File: src/rtl/rv32i_pkg.sv
// Shared RV32I definitions used by the fetch queue and its storage array.
package rv32i_pkg;

    localparam int XLEN = 32;
    localparam logic [XLEN-1:0] RV32I_NOP = 32'h00000013;

    typedef struct packed {
        logic [XLEN-1:0] pc;
        logic [XLEN-1:0] instr;
    } fetch_entry_t;

    // Ceiling log2, used for pointer and occupancy widths.
    function automatic int clog2(input int n);
        int r;
        r = 0;
        while ((1 << r) < n) r++;
        return r;
    endfunction

endpackage

File: src/rtl/fetchq_storage.sv
// DEPTH-entry {pc, instr} register array: synchronous write, asynchronous read.
module fetchq_storage
    import rv32i_pkg::*;
#(
    parameter int DEPTH = 4,
    parameter int AW    = 2
) (
    input  logic         clk,
    input  logic         we,
    input  logic [AW-1:0] waddr,
    input  fetch_entry_t wdata,
    input  logic [AW-1:0] raddr,
    output fetch_entry_t rdata
);

    // Contents are don't-care after reset, so the array carries no reset.
    fetch_entry_t mem [DEPTH];

    always_ff @(posedge clk) begin
        if (we) mem[waddr] <= wdata;
    end

    assign rdata = mem[raddr];

endmodule

File: src/rtl/fetch_queue.sv
// Instruction prefetch FIFO between fetch and decode; drives StallF with skid room.
// Optional same-cycle empty-queue bypass is enabled by defining FETCHQ_BYPASS_EN.
module fetch_queue
    import rv32i_pkg::*;
#(
    parameter int             DEPTH     = 4,
    parameter int             SKID      = 1,
    parameter logic [XLEN-1:0] NOP_INSTR = RV32I_NOP
) (
    input  logic                    clk,
    input  logic                    rst,
    input  logic                    flush_i,
    input  logic                    in_valid_i,
    input  logic [XLEN-1:0]         in_pc_i,
    input  logic [XLEN-1:0]         in_instr_i,
    output logic                    stall_f_o,
    output logic                    out_valid_o,
    output logic [XLEN-1:0]         out_pc_o,
    output logic [XLEN-1:0]         out_pc4_o,
    output logic [XLEN-1:0]         out_instr_o,
    input  logic                    out_ready_i,
    output logic [clog2(DEPTH):0]   count_o,
    output logic                    ovf_err_o
);

    localparam int AW = clog2(DEPTH);
    localparam int CW = AW + 1;
    localparam logic [CW-1:0] DEPTH_C = CW'(DEPTH);
    localparam logic [CW-1:0] SKID_C  = CW'(SKID);

    logic [AW-1:0] rd_ptr;
    logic [AW-1:0] wr_ptr;
    logic [CW-1:0] count;
    logic [CW-1:0] free;
    logic          full;
    logic          empty;
    logic          enq;
    logic          deq;
    fetch_entry_t  wentry;
    fetch_entry_t  head;

    assign full  = (count == DEPTH_C);
    assign empty = (count == '0);

    // Only stored entries are dequeued; a bypassed entry never touches rd_ptr.
    assign deq = !empty && out_ready_i && !flush_i;

`ifdef FETCHQ_BYPASS_EN
    logic bypass;
    assign bypass      = empty && in_valid_i && !flush_i;
    assign enq         = in_valid_i && !full && !flush_i && !(bypass && out_ready_i);
    assign out_valid_o = !empty || bypass;
`else
    assign enq         = in_valid_i && !full && !flush_i;
    assign out_valid_o = !empty;
`endif

    assign wentry.pc    = in_pc_i;
    assign wentry.instr = in_instr_i;

    fetchq_storage #(
        .DEPTH (DEPTH),
        .AW    (AW)
    ) u_storage (
        .clk   (clk),
        .we    (enq),
        .waddr (wr_ptr),
        .wdata (wentry),
        .raddr (rd_ptr),
        .rdata (head)
    );

    // Pointers wrap for free because DEPTH is a power of two.
    always_ff @(posedge clk or negedge rst) begin
        if (!rst) begin
            rd_ptr    <= '0;
            wr_ptr    <= '0;
            count     <= '0;
            ovf_err_o <= 1'b0;
        end else begin
            if (in_valid_i && full && !flush_i) ovf_err_o <= 1'b1;
            if (flush_i) begin
                rd_ptr <= '0;
                wr_ptr <= '0;
                count  <= '0;
            end else begin
                if (enq) wr_ptr <= wr_ptr + 1'b1;
                if (deq) rd_ptr <= rd_ptr + 1'b1;
                case ({enq, deq})
                    2'b10:   count <= count + 1'b1;
                    2'b01:   count <= count - 1'b1;
                    default: count <= count;
                endcase
            end
        end
    end

    always_comb begin
        out_pc_o    = '0;
        out_instr_o = NOP_INSTR;
        if (!empty) begin
            out_pc_o    = head.pc;
            out_instr_o = head.instr;
        end
`ifdef FETCHQ_BYPASS_EN
        else if (bypass) begin
            out_pc_o    = in_pc_i;
            out_instr_o = in_instr_i;
        end
`endif
    end

    assign out_pc4_o = out_pc_o + 32'd4;

    // StallF leaves SKID slots free for responses already in flight.
    assign free      = DEPTH_C - count;
    assign stall_f_o = (free <= SKID_C);
    assign count_o   = count;

endmodule
File: config.mk
export PLATFORM = asap7
export DESIGN_NAME = fetch_queue
export DESIGN_NICKNAME = d
export VERILOG_FILES = /design/src/rtl/rv32i_pkg.sv /design/src/rtl/fetchq_storage.sv /design/src/rtl/fetch_queue.sv
export SDC_FILE = /design/constraint.sdc
export NUM_CORES = 1
export LEC_CHECK = 0
export BUFFER_PORTS_ARGS = -buffer_cell BUFx2_ASAP7_75t_R
export CAP_MARGIN = 10
export CELL_PAD_IN_SITES_DETAIL_PLACEMENT = 0
export CELL_PAD_IN_SITES_GLOBAL_PLACEMENT = 2
export CORE_UTILIZATION = 42
export CORNER = BC
export CTS_CLUSTER_DIAMETER = 30
export DETAILED_ROUTE_END_ITERATION = 12
export GPL_TIMING_DRIVEN = 1
export PLACE_DENSITY_LB_ADDON = 0.1
export RECOVER_POWER = 50
export SLEW_MARGIN = 20
export SYNTH_ARGS = -nofsm -noshare
export SYNTH_HDL_FRONTEND = slang
export SYNTH_HIERARCHICAL = 1
export SYNTH_MINIMUM_KEEP_SIZE = 0
export SYNTH_SLANG_ARGS = --single-unit
File: constraint.sdc
# times in ps, capacitances in fF
create_clock -name clk -period 605 [get_ports clk]
set_input_delay 181.5 -clock clk [delete_from_list [all_inputs] [get_ports clk]]
set_output_delay 181.5 -clock clk [all_outputs]
set_load 10 [all_outputs]
=== After elaboration in Yosys (flattened, before gate mapping) ===
Memory sizes are Yosys's and may differ from the RTL's.
Index checks and enable logic that the tools add are counted.

* Bits in read-only memories: 0
* Latch bits: 0
* RAM bits: 256
* Memories: 1
* Flip-flop bits (word level): 8
* Output and inout port bits: 102

{| class="wikitable"
|+ Memory list
! memory !! words !! bits a word !! rd ports !! clocked after Yosys merged registers in !! wr ports !! RTL line !! text
|-
| u_storage.mem || 4 || 64 || 1 || 0 || 1 || fetchq_storage.sv:17 || <nowiki>fetch_entry_t mem [DEPTH];</nowiki>
|}

* Reductions and logical operators: 13
* Order comparisons: 1
* $mul: 0
* $add $sub $neg: 6
* Shifts and indexed selects: 0
* Muxes and demuxes: 10
* Equal/unequal tests: 3
* Divide/modulo/power cells: 0
* Bitwise logic cells: 0

{| class="wikitable"
|+ Operator list
! kind !! count
|-
| 32-bit 2-to-1 mux || 2
|-
| 32-bit by 3-bit adder with 32-bit output, second input constant || 1
|-
| 2-bit 2-to-1 mux || 4
|-
| 1-bit logical AND || 6
|-
| 3-bit case mux with 2 select lines || 1
|-
| 2-bit by 1-bit adder with 2-bit output, second input constant || 2
|-
| 2-bit nonzero test || 2
|-
| 3-bit by 1-bit adder with 3-bit output, second input constant || 1
|-
| 3-bit equality test, second input constant || 1
|-
| 3-bit by 1-bit less-or-equal comparator with 1-bit output, second input constant || 1
|-
| 1-bit logical NOT || 3
|-
| 3-bit logical NOT || 1
|-
| 3-bit 2-to-1 mux || 1
|-
| 3-bit nonzero test || 1
|-
| 3-bit by 1-bit subtractor with 3-bit output, second input constant || 1
|-
| 3-bit subtractor, first input constant || 1
|-
| 2-bit by 1-bit equality test with 1-bit output, second input constant || 1
|-
| 2-bit equality test, second input constant || 1
|-
| 1-bit 2-to-1 mux || 2
|}

=== Logic depth before layout (Yosys ltp) ===
Gate-level depths: netlist of run 1.

* Word-level depth: 7
* Depth in mapped cells: 13

=== Cells and area by module ===
The synthesis of run 1 kept the hierarchy.

{| class="wikitable"
|+ Modules (own cells, without submodules)
! module !! instances !! area an instance (µm²) !! cells each
|-
| fetchq_storage || 1 || 177.963 || 1422
|-
| fetch_queue || 1 || 23.867 || 215
|}

=== Worst setup path after synthesis of run 1 ===
No wires, ideal clock.

* Path kind: reg2out
* Start point: register rd_ptr[1]
* End point: output out_pc4_o[27]
* Path buffers: 4
* Stages on the path, launching flop included: 14
* Data arrival time: 311.9 ps
* Setup slack: 111.6 ps
* Cells stage by stage: DFFASRHQNx1 INVx1 BUFx6f BUFx12f BUFx3 NAND2x1 OA21x2 AO21x2 AND2x2 AND4x1 AND4x1 BUFx2 AND4x1 XOR2x1

{| class="wikitable"
|+ RTL lines
! item !! RTL line !! text
|-
| start, declared || fetch_queue.sv:31 || <nowiki>logic [AW-1:0] rd_ptr;</nowiki>
|-
| start signal, assigned || fetch_queue.sv:88 || <nowiki>if (deq) rd_ptr <= rd_ptr + 1'b1;</nowiki>
|-
| end, declared || fetch_queue.sv:19 || <nowiki>output logic [XLEN-1:0] out_pc4_o,</nowiki>
|}

==> results of run 1 <==
-- through the flow --
| stage | hold WS, ps | total power [mW] | instances |
|---|---|---|---|
| 4_1_cts | 40.5 | 2.34 | 1882 |
| 5_1_grt | 42.0 | 2.40 | 1882 |
| 6_report | 40.8 | 2.33 | 1882 |
| 3_5_place_dp | 39.6 | 1.83 | 1854 |
| 2_1_floorplan | 35.9 | 1.72 | 1644 |
| 3_3_place_gp | 40.9 | 1.83 | 1852 |
-- logic make-up (layout without fill, tap and decap cells) --
family / after synthesis / count (layout) / share of synthesized area (%)
AND/OR/NAND/NOR: 522 / 522 / 24.0
AO/OA/AOI/OAI: 463 / 463 / 23.2
flip-flops: 264 / 264 / 38.5
buffers and inverters: 357 / 435 / 11.9
other: 1 / 8 / 0.0217
XOR/XNOR: 30 / 30 / 2.41
-- power by group --
group / total [mW] / leakage [nW] / switching, mW / internal (mW)
registers: 1.04 / 38.6 / 0.0910 / 0.946
clock network: 0.524 / 6.08 / 0.241 / 0.282
logic: 0.771 / 93.5 / 0.402 / 0.369
-- worst min path at each step --
stage              start         to  slack [ps]
4_1_cts        ovf_err_o  ovf_err_o          41
3_5_place_dp   ovf_err_o  ovf_err_o          40
5_1_grt        ovf_err_o  ovf_err_o          42
2_1_floorplan  ovf_err_o  ovf_err_o          36
3_3_place_gp   ovf_err_o  ovf_err_o          41
6_report       ovf_err_o  ovf_err_o          41
-- flip-flops by register name, indices dropped and copies added, names as in the netlist --
signal         cells
ovf_err_o          1
count_o            3
wr_ptr             2
rd_ptr             2
u_storage/mem    256
-- per-layer routing --
layer | track usage [%] | share of wire, % | vias to the layer above
M3 | 20.0 | 47 | 653
M1 | - | - | 5637
M4 | 2.02 | 7.4 | 97
M7 | 0 | 0 | -
M5 | 1.69 | 2.3 | 0
M2 | 24.5 | 44 | 7792
M6 | 0 | 0 | 0
-- cell type report --
| class | count | share of cell area (%) |
|---|---|---|
| flip-flops and latches | 264 | 36.3 |
| tie cells | 8 | 0.163 |
| repair buffers | 197 | 7.31 |
| multi-input cells | 1015 | 46.7 |
| clock buffers | 28 | 2.98 |
| inverters | 210 | 4.35 |
| well taps | 160 | 2.18 |
-- placed cells by master (no fill, tap or decap), types with 2 or more instances in the layout --
master         n
AND5x2         2
INVx3          2
AND3x1        25
BUFx2        177
XOR2x1         4
OR4x1         65
XNOR2x2        8
INVx2          5
OA21x2       195
BUFx16f       16
BUFx4f         9
AOI21x1        3
TIEHIx1        8
AND5x1         5
BUFx8          3
DFFASRHQNx1    8
OR3x1         71
AO21x1       108
AND4x1        78
NOR2x1        65
AND2x2        66
OA211x2       67
BUFx6f         6
AO21x2        88
DFFHQNx1     256
BUFx3         12
INVx1        203
OR2x2          3
NAND2x1      138
XOR2x2        18
-- worst max-delay path, cell delays in order (launching register included) --
cell         delay, ps
DFFASRHQNx1         51
INVx3               28
BUFx3               36
NAND2x1             10
OA21x2              16
AO21x2              18
AND4x1              30
AND4x1              46
AND4x1              32
XOR2x2              26
BUFx2               25
==> flow_metrics.tcl, run 1 <==
set metrics [dict create \
    status "finished, violations left" \
    violations "capacitance limit, slew limit" \
    worst_pin_slew_ps 492 \
    clock.fmax_mhz 1700 \
    synth_seq_area_share_pct 38.5 \
    grt_pass1_wl_microns 7240 \
    wl_m4_microns 354 \
    drc 0 \
    wl_m3_microns 2250 \
    drv_slew 71 \
    period_share_pct 97.3 \
    start_util_pct 42.7 \
    core_area_sq_um 472 \
    arrival_ps 407 \
    rsz0062_at_grt "false" \
    postSynthAreaPerCell_sq_um 0.123 \
    ys_async_sr_fraction_pct 3.03 \
    grt_start_max_net_pins 105 \
    synth_ff_type "DFFHQNx1" \
    clock-skew-final_ps 5.27 \
    hold_depth 1 \
    fill_cells 2563 \
    synthTopCellsByArea "DFFHQNx1, OA21x2, NAND2x1" \
    vdd_ir_drop_max_uv 3840 \
    placed_area_sq_um 208 \
    ios 171 \
    drt-pass1-iter-count 4 \
    setup_viol 0 \
    holdBufCountCts 0 \
    reg2reg_slack_ps 109 \
    setup_tns_ps 0 \
    cts.sinks 264 \
    routed_wl_microns 4800 \
    multi_input_area_sq_um 100 \
    dp_hpwl_microns 2820 \
    die_y_microns 23.9 \
    syn2layout_area_growth_pct 6.08 \
    cts_buffer_depth 3 \
    syn_area_sq_um 202 \
    synth_commonest_cells "DFFHQNx1, INVx1, OA21x2" \
    first_iter_violations 269 \
    yosys_warnings 33 \
    vias 14200 \
    min_period_ps 588 \
    gp_congestion 0.529 \
    relSlewSlack_pct -53.6 \
    fp-row-count 80 \
    syn_inst 1637 \
    powerDensity_nw_per_um2 10900 \
    critPathCapture "out_pc4_o[29]" \
    grt_pass1_vias 13000 \
    start_kind "flop" \
    crit_path_start "rd_ptr[1]" \
    synth_most_common_cell "DFFHQNx1" \
    grtUsageTotal_pct 9.90 \
    ys_seq_elements 264 \
    cp_max_fo 33 \
    path_class "flop to output pin" \
    r2r_start "count_o[0]" \
    cts_made_buffers 16 \
    synth_top_area_share_pct 37.0 \
    clock_latency_ps 65 \
    m2Wirelength_microns 2090 \
    drive_above_1_share_pct 39.6 \
    cap_viol_max_count 1 \
    port_buffers 170 \
    root_buffer "BUFx8" \
    overflow 0 \
    cts_resized 0 \
    register_area_sq_um 77.7 \
    design_area_sq_um 214 \
    clk_pin_slew_ps 17 \
    hold_viol_final 0 \
    die_width_microns 23.9 \
    postRouteAntennaNets 0 \
    fin_ws_ps 16.6 \
    final_util_pct 45.3 \
    reg2reg_to "u_storage/mem[3][17]" \
    hp-class "flop to flop" \
    antenna_cells 0 \
    pre_cts_ws_ps 89.5 \
    cp.required_ps 424 \
    cts_tree "done" \
    p_leak_nw 138 \
    yosys.area.top_type "DFFHQNx1" \
    dieArea_sq_um 572 \
    viasPerCell 7.53 \
    htree_levels 1 \
    cts_setup_buffers 0 \
    wire_per_inst_microns 2.55 \
    critPathCaptureType "output pin" \
    synth_cell_type_count 33 \
    ff2ff_path_depth 6 \
    nets 1781 \
]
Power figures use the tool's default switching activity.
==> run 2: changes to the inputs <==
- CELL_PAD_IN_SITES_DETAIL_PLACEMENT: 0 -> 1
- CELL_PAD_IN_SITES_GLOBAL_PLACEMENT: 2 -> 1
- CORE_UTILIZATION: 42 -> 47
- clock period: 605 -> 610 ps (I/O delays scaled with it)
==> flow_metrics.tcl, run 2 (synthesis gave the netlist of run 1 again) <==
set metrics [dict create \
    cp.required_ps 427 \
    violations "capacitance limit, slew limit" \
    dp_hpwl_microns 2830 \
    registers.top_by_ff_count "u_storage/mem" \
    relSlewSlack_pct -74.7 \
    clock-skew-final_ps 3.98 \
    htree_levels 2 \
    internal_power_mw 1.62 \
    register_area_sq_um 77.7 \
    cts_made_buffers 34 \
    cts_buffer_depth 3 \
    drive_above_1_share_pct 40.6 \
    antenna_cells 0 \
    nets 1793 \
    cp_max_fo 46 \
    setup_viol 0 \
    layout_commonest_cell "DFFHQNx1" \
    die_y_microns 22.7 \
    ios 171 \
    path_class "flop to output pin" \
    clock.fmax_mhz 1690 \
    grt_pass1_vias 13800 \
    grtUsageTotal_pct 11.1 \
    cts_tree "done" \
    fp-row-count 76 \
    hold_viol_final 0 \
    syn2layout_area_growth_pct 6.48 \
    vdd_ir_drop_max_uv 2790 \
    clk_pin_slew_ps 12 \
    dieArea_sq_um 516 \
    pwr-share-clk_pct 23.7 \
    hold_slack_ps 38.1 \
    root_buffer "BUFx4" \
    min_period_ps 593 \
    hp-class "flop to flop" \
    powerDensity_nw_per_um2 11000 \
    first_iter_violations 269 \
    comb_power_share_pct 32.5 \
    viasPerCell 7.62 \
    postRouteAntennaNets 0 \
    switchingPower_uw 732 \
    grt_pass1_wl_microns 7340 \
    start_util_pct 47.6 \
    worst_pin_slew_ps 559 \
    largest_reg_flops 256 \
    setup_tns_ps 0 \
    routed_wl_microns 4820 \
    swShare_pct 31.1 \
    cap_viol_max_count 1 \
    drc 0 \
    critPathCaptureType "output pin" \
    fill_cells 2987 \
    clock_latency_ps 69 \
    cts.sinks 264 \
    drt-pass1-iter-count 4 \
    pwr-share-seq_pct 43.8 \
    total_power_mw 2.35 \
    multi_input_area_sq_um 100 \
    drv_slew 81 \
    status "finished, violations left" \
    final_util_pct 50.6 \
    vias 14500 \
    wire_per_inst_microns 2.53 \
    gp_congestion 0.533 \
    period_share_pct 97.2 \
    port_buffers 170 \
    p_leak_nw 138 \
    layout_common_cells "DFFHQNx1, INVx1, OA21x2" \
    rsz0062_at_grt "false" \
    holdBufCountCts 0 \
    core_area_sq_um 424 \
    die_width_microns 22.7 \
    arrival_ps 410 \
    overflow 0 \
    start_kind "flop" \
    grt_start_max_net_pins 97 \
]
[run 2: changes by cell type in the layout (fill, tap and decap cells not counted), moves of 5 or more]
cell,previous run,this run
BUFx16f,16,1
BUFx2,177,194
BUFx8,3,33
BUFx3,12,7
BUFx4,0,5
BUFx4f,9,2
[run 2: what timing repair did]
action / in CTS / in global routing
resized for setup: 0 / 4
hold endpoints to repair: 0 / 0
setup buffers: 0 / 0
setup endpoints to repair: 0 / 6
[run 2: layer usage]
| layer | track usage, % | up-vias | part of all wire, % | routed length (microns) |
|---|---|---|---|---|
| M7 | 0 | - | 0 | 0 |
| M6 | 0 | 0 | 0 | 0 |
| M5 | 1.84 | 0 | 2.0 | 98 |
| M4 | 2.36 | 117 | 6.7 | 325 |
| M3 | 23.1 | 599 | 48 | 2330 |
| M2 | 26.3 | 8093 | 43 | 2060 |
| M1 | - | 5674 | - | - |
[run 2: metrics by stage]
| step | setup WS, ps | instance area, sq um | cells |
|---|---|---|---|
| global placement | 82.8 | 207 | 1839 |
| floorplan | 115 | 202 | 1644 |
| global route | 3.35 | 215 | 1901 |
| finish | 17.0 | 215 | 1901 |
| detailed placement | 81.1 | 207 | 1840 |
| CTS | 5.25 | 215 | 1901 |
[run 2: area by class of cell]
type | count | share of cell area [%]
flip-flops and latches | 264 | 36.1
repair buffers | 191 | 6.93
well taps | 152 | 2.06
inverters | 210 | 4.34
multi-input cells | 1015 | 46.6
tie cells | 8 | 0.163
clock buffers | 59 | 3.73
clock inverters | 2 | 0.0678
[run 2: critical path: stages, from the launching register on]
cell	delay, ps
DFFASRHQNx1	49
INVx3	25
BUFx6f	36
NAND2x1	16
OA211x2	21
AO21x2	16
AND4x1	31
AND4x2	41
AND4x1	29
XOR2x2	26
BUFx2	25
[run 2: power by group through the flow]
stage	Combinational, mW	Sequential, mW	Clock (mW)
2_1_floorplan	0.665	1.04	0
3_3_place_gp	0.757	1.05	0
3_5_place_dp	0.762	1.05	0
4_1_cts	0.767	1.03	0.564
5_1_grt	0.798	1.04	0.586
6_report	0.766	1.03	0.558
[run 2: final timing paths]
kind | start | slack (ps) | end | cells after the start
setup / recovery | rd_ptr[1] | 17 | out_pc4_o[29] | 10
hold / removal | ovf_err_o | 38 | ovf_err_o | 1
setup reg to reg | count_o[0] | 86 | u_storage/mem[3][7] | 6
hold reg to reg | ovf_err_o | 38 | ovf_err_o | 1
max in group asynchronous | rst | 485 | rd_ptr[0] | 1
min in group asynchronous | rst | 112 | ovf_err_o | 1
==> run 3: changes to the inputs <==
- RECOVER_POWER: 50 -> not set
==> flow_metrics.tcl, run 3 (synthesis gave the netlist of run 1 again) <==
set metrics [dict create \
    status "completed" \
    slowest_delay_ps 49 \
    period_share_pct 97.1 \
    postRouteAntennaNets 0 \
    grt_pass1_wl_microns 7340 \
    hold_path.startpoint "ovf_err_o" \
    path_class "flop to output pin" \
    clock.fmax_mhz 1690 \
    routed_wl_microns 4820 \
    reg2reg_to "u_storage/mem[3][9]" \
    dp.cells 1840 \
    gp_congestion 0.533 \
    hold_viol_final 0 \
    antenna_cells 0 \
    first_iter_violations 252 \
    placed_area_sq_um 207 \
    registers.top_by_ff_count "u_storage/mem" \
    largest_reg_flops 256 \
    cts_tree "done" \
    cp_top_family "simple AND/OR/NAND/NOR gates" \
    r2r_start "count_o[0]" \
    design_area_sq_um 215 \
    viasPerCell 7.62 \
    wire_per_inst_microns 2.53 \
    stdcell_count 1901 \
    start_util_pct 47.6 \
    root_buffer "BUFx4" \
    powerDensity_nw_per_um2 10900 \
    clock_latency_ps 69 \
    overflow 0 \
    cts_made_buffers 34 \
    layout_commonest_cell "DFFHQNx1" \
    grt_pass1_vias 13800 \
    hp-class "flop to flop" \
    cp.required_ps 427 \
    dp_hpwl_microns 2830 \
    cts_buffer_depth 3 \
    cp_slowest_cell "DFFASRHQNx1" \
    core_area_sq_um 424 \
    drive_above_1_share_pct 40.7 \
    die_width_microns 22.7 \
    worst_pin_slew_ps 220 \
    reg2reg_slack_ps 269 \
    clk_pin_slew_ps 12 \
    rsz0062_at_grt "false" \
    grt_start_max_net_pins 97 \
    cp_max_fo 46 \
    hold_depth 1 \
    ios 171 \
    cp_num_buf_inv 3 \
    grtUsageTotal_pct 11.1 \
    start_kind "flop" \
    drt-pass1-iter-count 4 \
    critPathCaptureType "output pin" \
    total_power_mw 2.35 \
    dieArea_sq_um 516 \
    p_leak_nw 138 \
    drc 0 \
    layout_common_cells "DFFHQNx1, INVx1, OA21x2" \
    fp-row-count 76 \
    setup_tns_ps 0 \
    cts.sinks 264 \
    port_buffers 170 \
    vias 14500 \
    holdPathEnd "ovf_err_o" \
    drv_slew 0 \
    setup_viol 0 \
    crit_path_frequent_cell "AND4x1" \
    nets 1793 \
    die_y_microns 22.7 \
    crit_chain "INVx3 -> BUFx6f -> NAND2x1 -> OA211x2 -> AO21x2 -> AND4x1 -> AND4x2 -> AND4x1 -> XOR2x2 -> BUFx2" \
    cap_viol_max_count 0 \
    vdd_ir_drop_max_uv 2790 \
    clock-skew-final_ps 3.99 \
    relSlewSlack_pct 31.2 \
    htree_levels 2 \
    hold_slack_ps 38.1 \
    min_period_ps 592 \
    ff2ff_path_depth 6 \
    arrival_ps 409 \
    syn2layout_area_growth_pct 6.58 \
]
==> run 3: what timing repair did <==
action,in CTS,in global routing
setup buffers,0,0
gates resized for setup,0,4
hold endpoints to repair,0,0
endpoints found under the setup margin,0,6
hold buffers,0,0
==> run 3: worst max-delay path by stage <==
stage                         start             to  depth (start not counted)
after detailed placement  rd_ptr[1]  out_pc4_o[31]                         10
after floorplan           rd_ptr[1]  out_pc4_o[27]                         13
after CTS                 rd_ptr[1]  out_pc4_o[31]                         10
final                     rd_ptr[1]  out_pc4_o[29]                         10
after global routing      rd_ptr[1]  out_pc4_o[27]                         11
after global placement    rd_ptr[1]  out_pc4_o[31]                         10
==> run 3: power breakdown <==
part           internal (mW)  switching [mW]  total, mW
combinational          0.363           0.402      0.765
clock                  0.318           0.240      0.558
sequential             0.940          0.0903       1.03
==> run 3: layout make-up <==
class                           count  area (sq um)
Timing Repair Buffer              191          15.0
Tap cell                          152          4.43
Tie cell                            8         0.350
Clock buffer                       59          8.02
Inverter                          210          9.33
Fill cell                        2987           209
Sequential cell                   264          77.7
Clock inverter                      2         0.146
Multi-Input combinational cell   1015           100
==> run 3: per-layer routing <==
| layer | up-vias | routed length (microns) | GRT usage (%) |
|---|---|---|---|
| M7 | - | 0 | 0 |
| M6 | 0 | 0 | 0 |
| M5 | 0 | 98 | 1.84 |
| M4 | 114 | 338 | 2.36 |
| M3 | 606 | 2330 | 23.1 |
| M2 | 8087 | 2050 | 26.3 |
| M1 | 5674 | - | - |
==> run 3: worst register-to-register path, stage delays in order (launching register included) <==
cell         delay, ps
DFFASRHQNx1         62
NAND2x1             27
OA211x2             54
AND3x4              93
BUFx3               66
NOR2x1              17
AO21x2              19
==> run 3: per-stage QoR <==
| stage | worst slack, ps | util, % |
|---|---|---|
| floorplan | 115 | - |
| global placement | 82.8 | 48.7 |
| detailed placement | 81.1 | 48.7 |
| CTS | 5.25 | 50.7 |
| global route | 3.35 | 50.7 |
| finish | 18.0 | 50.7 |
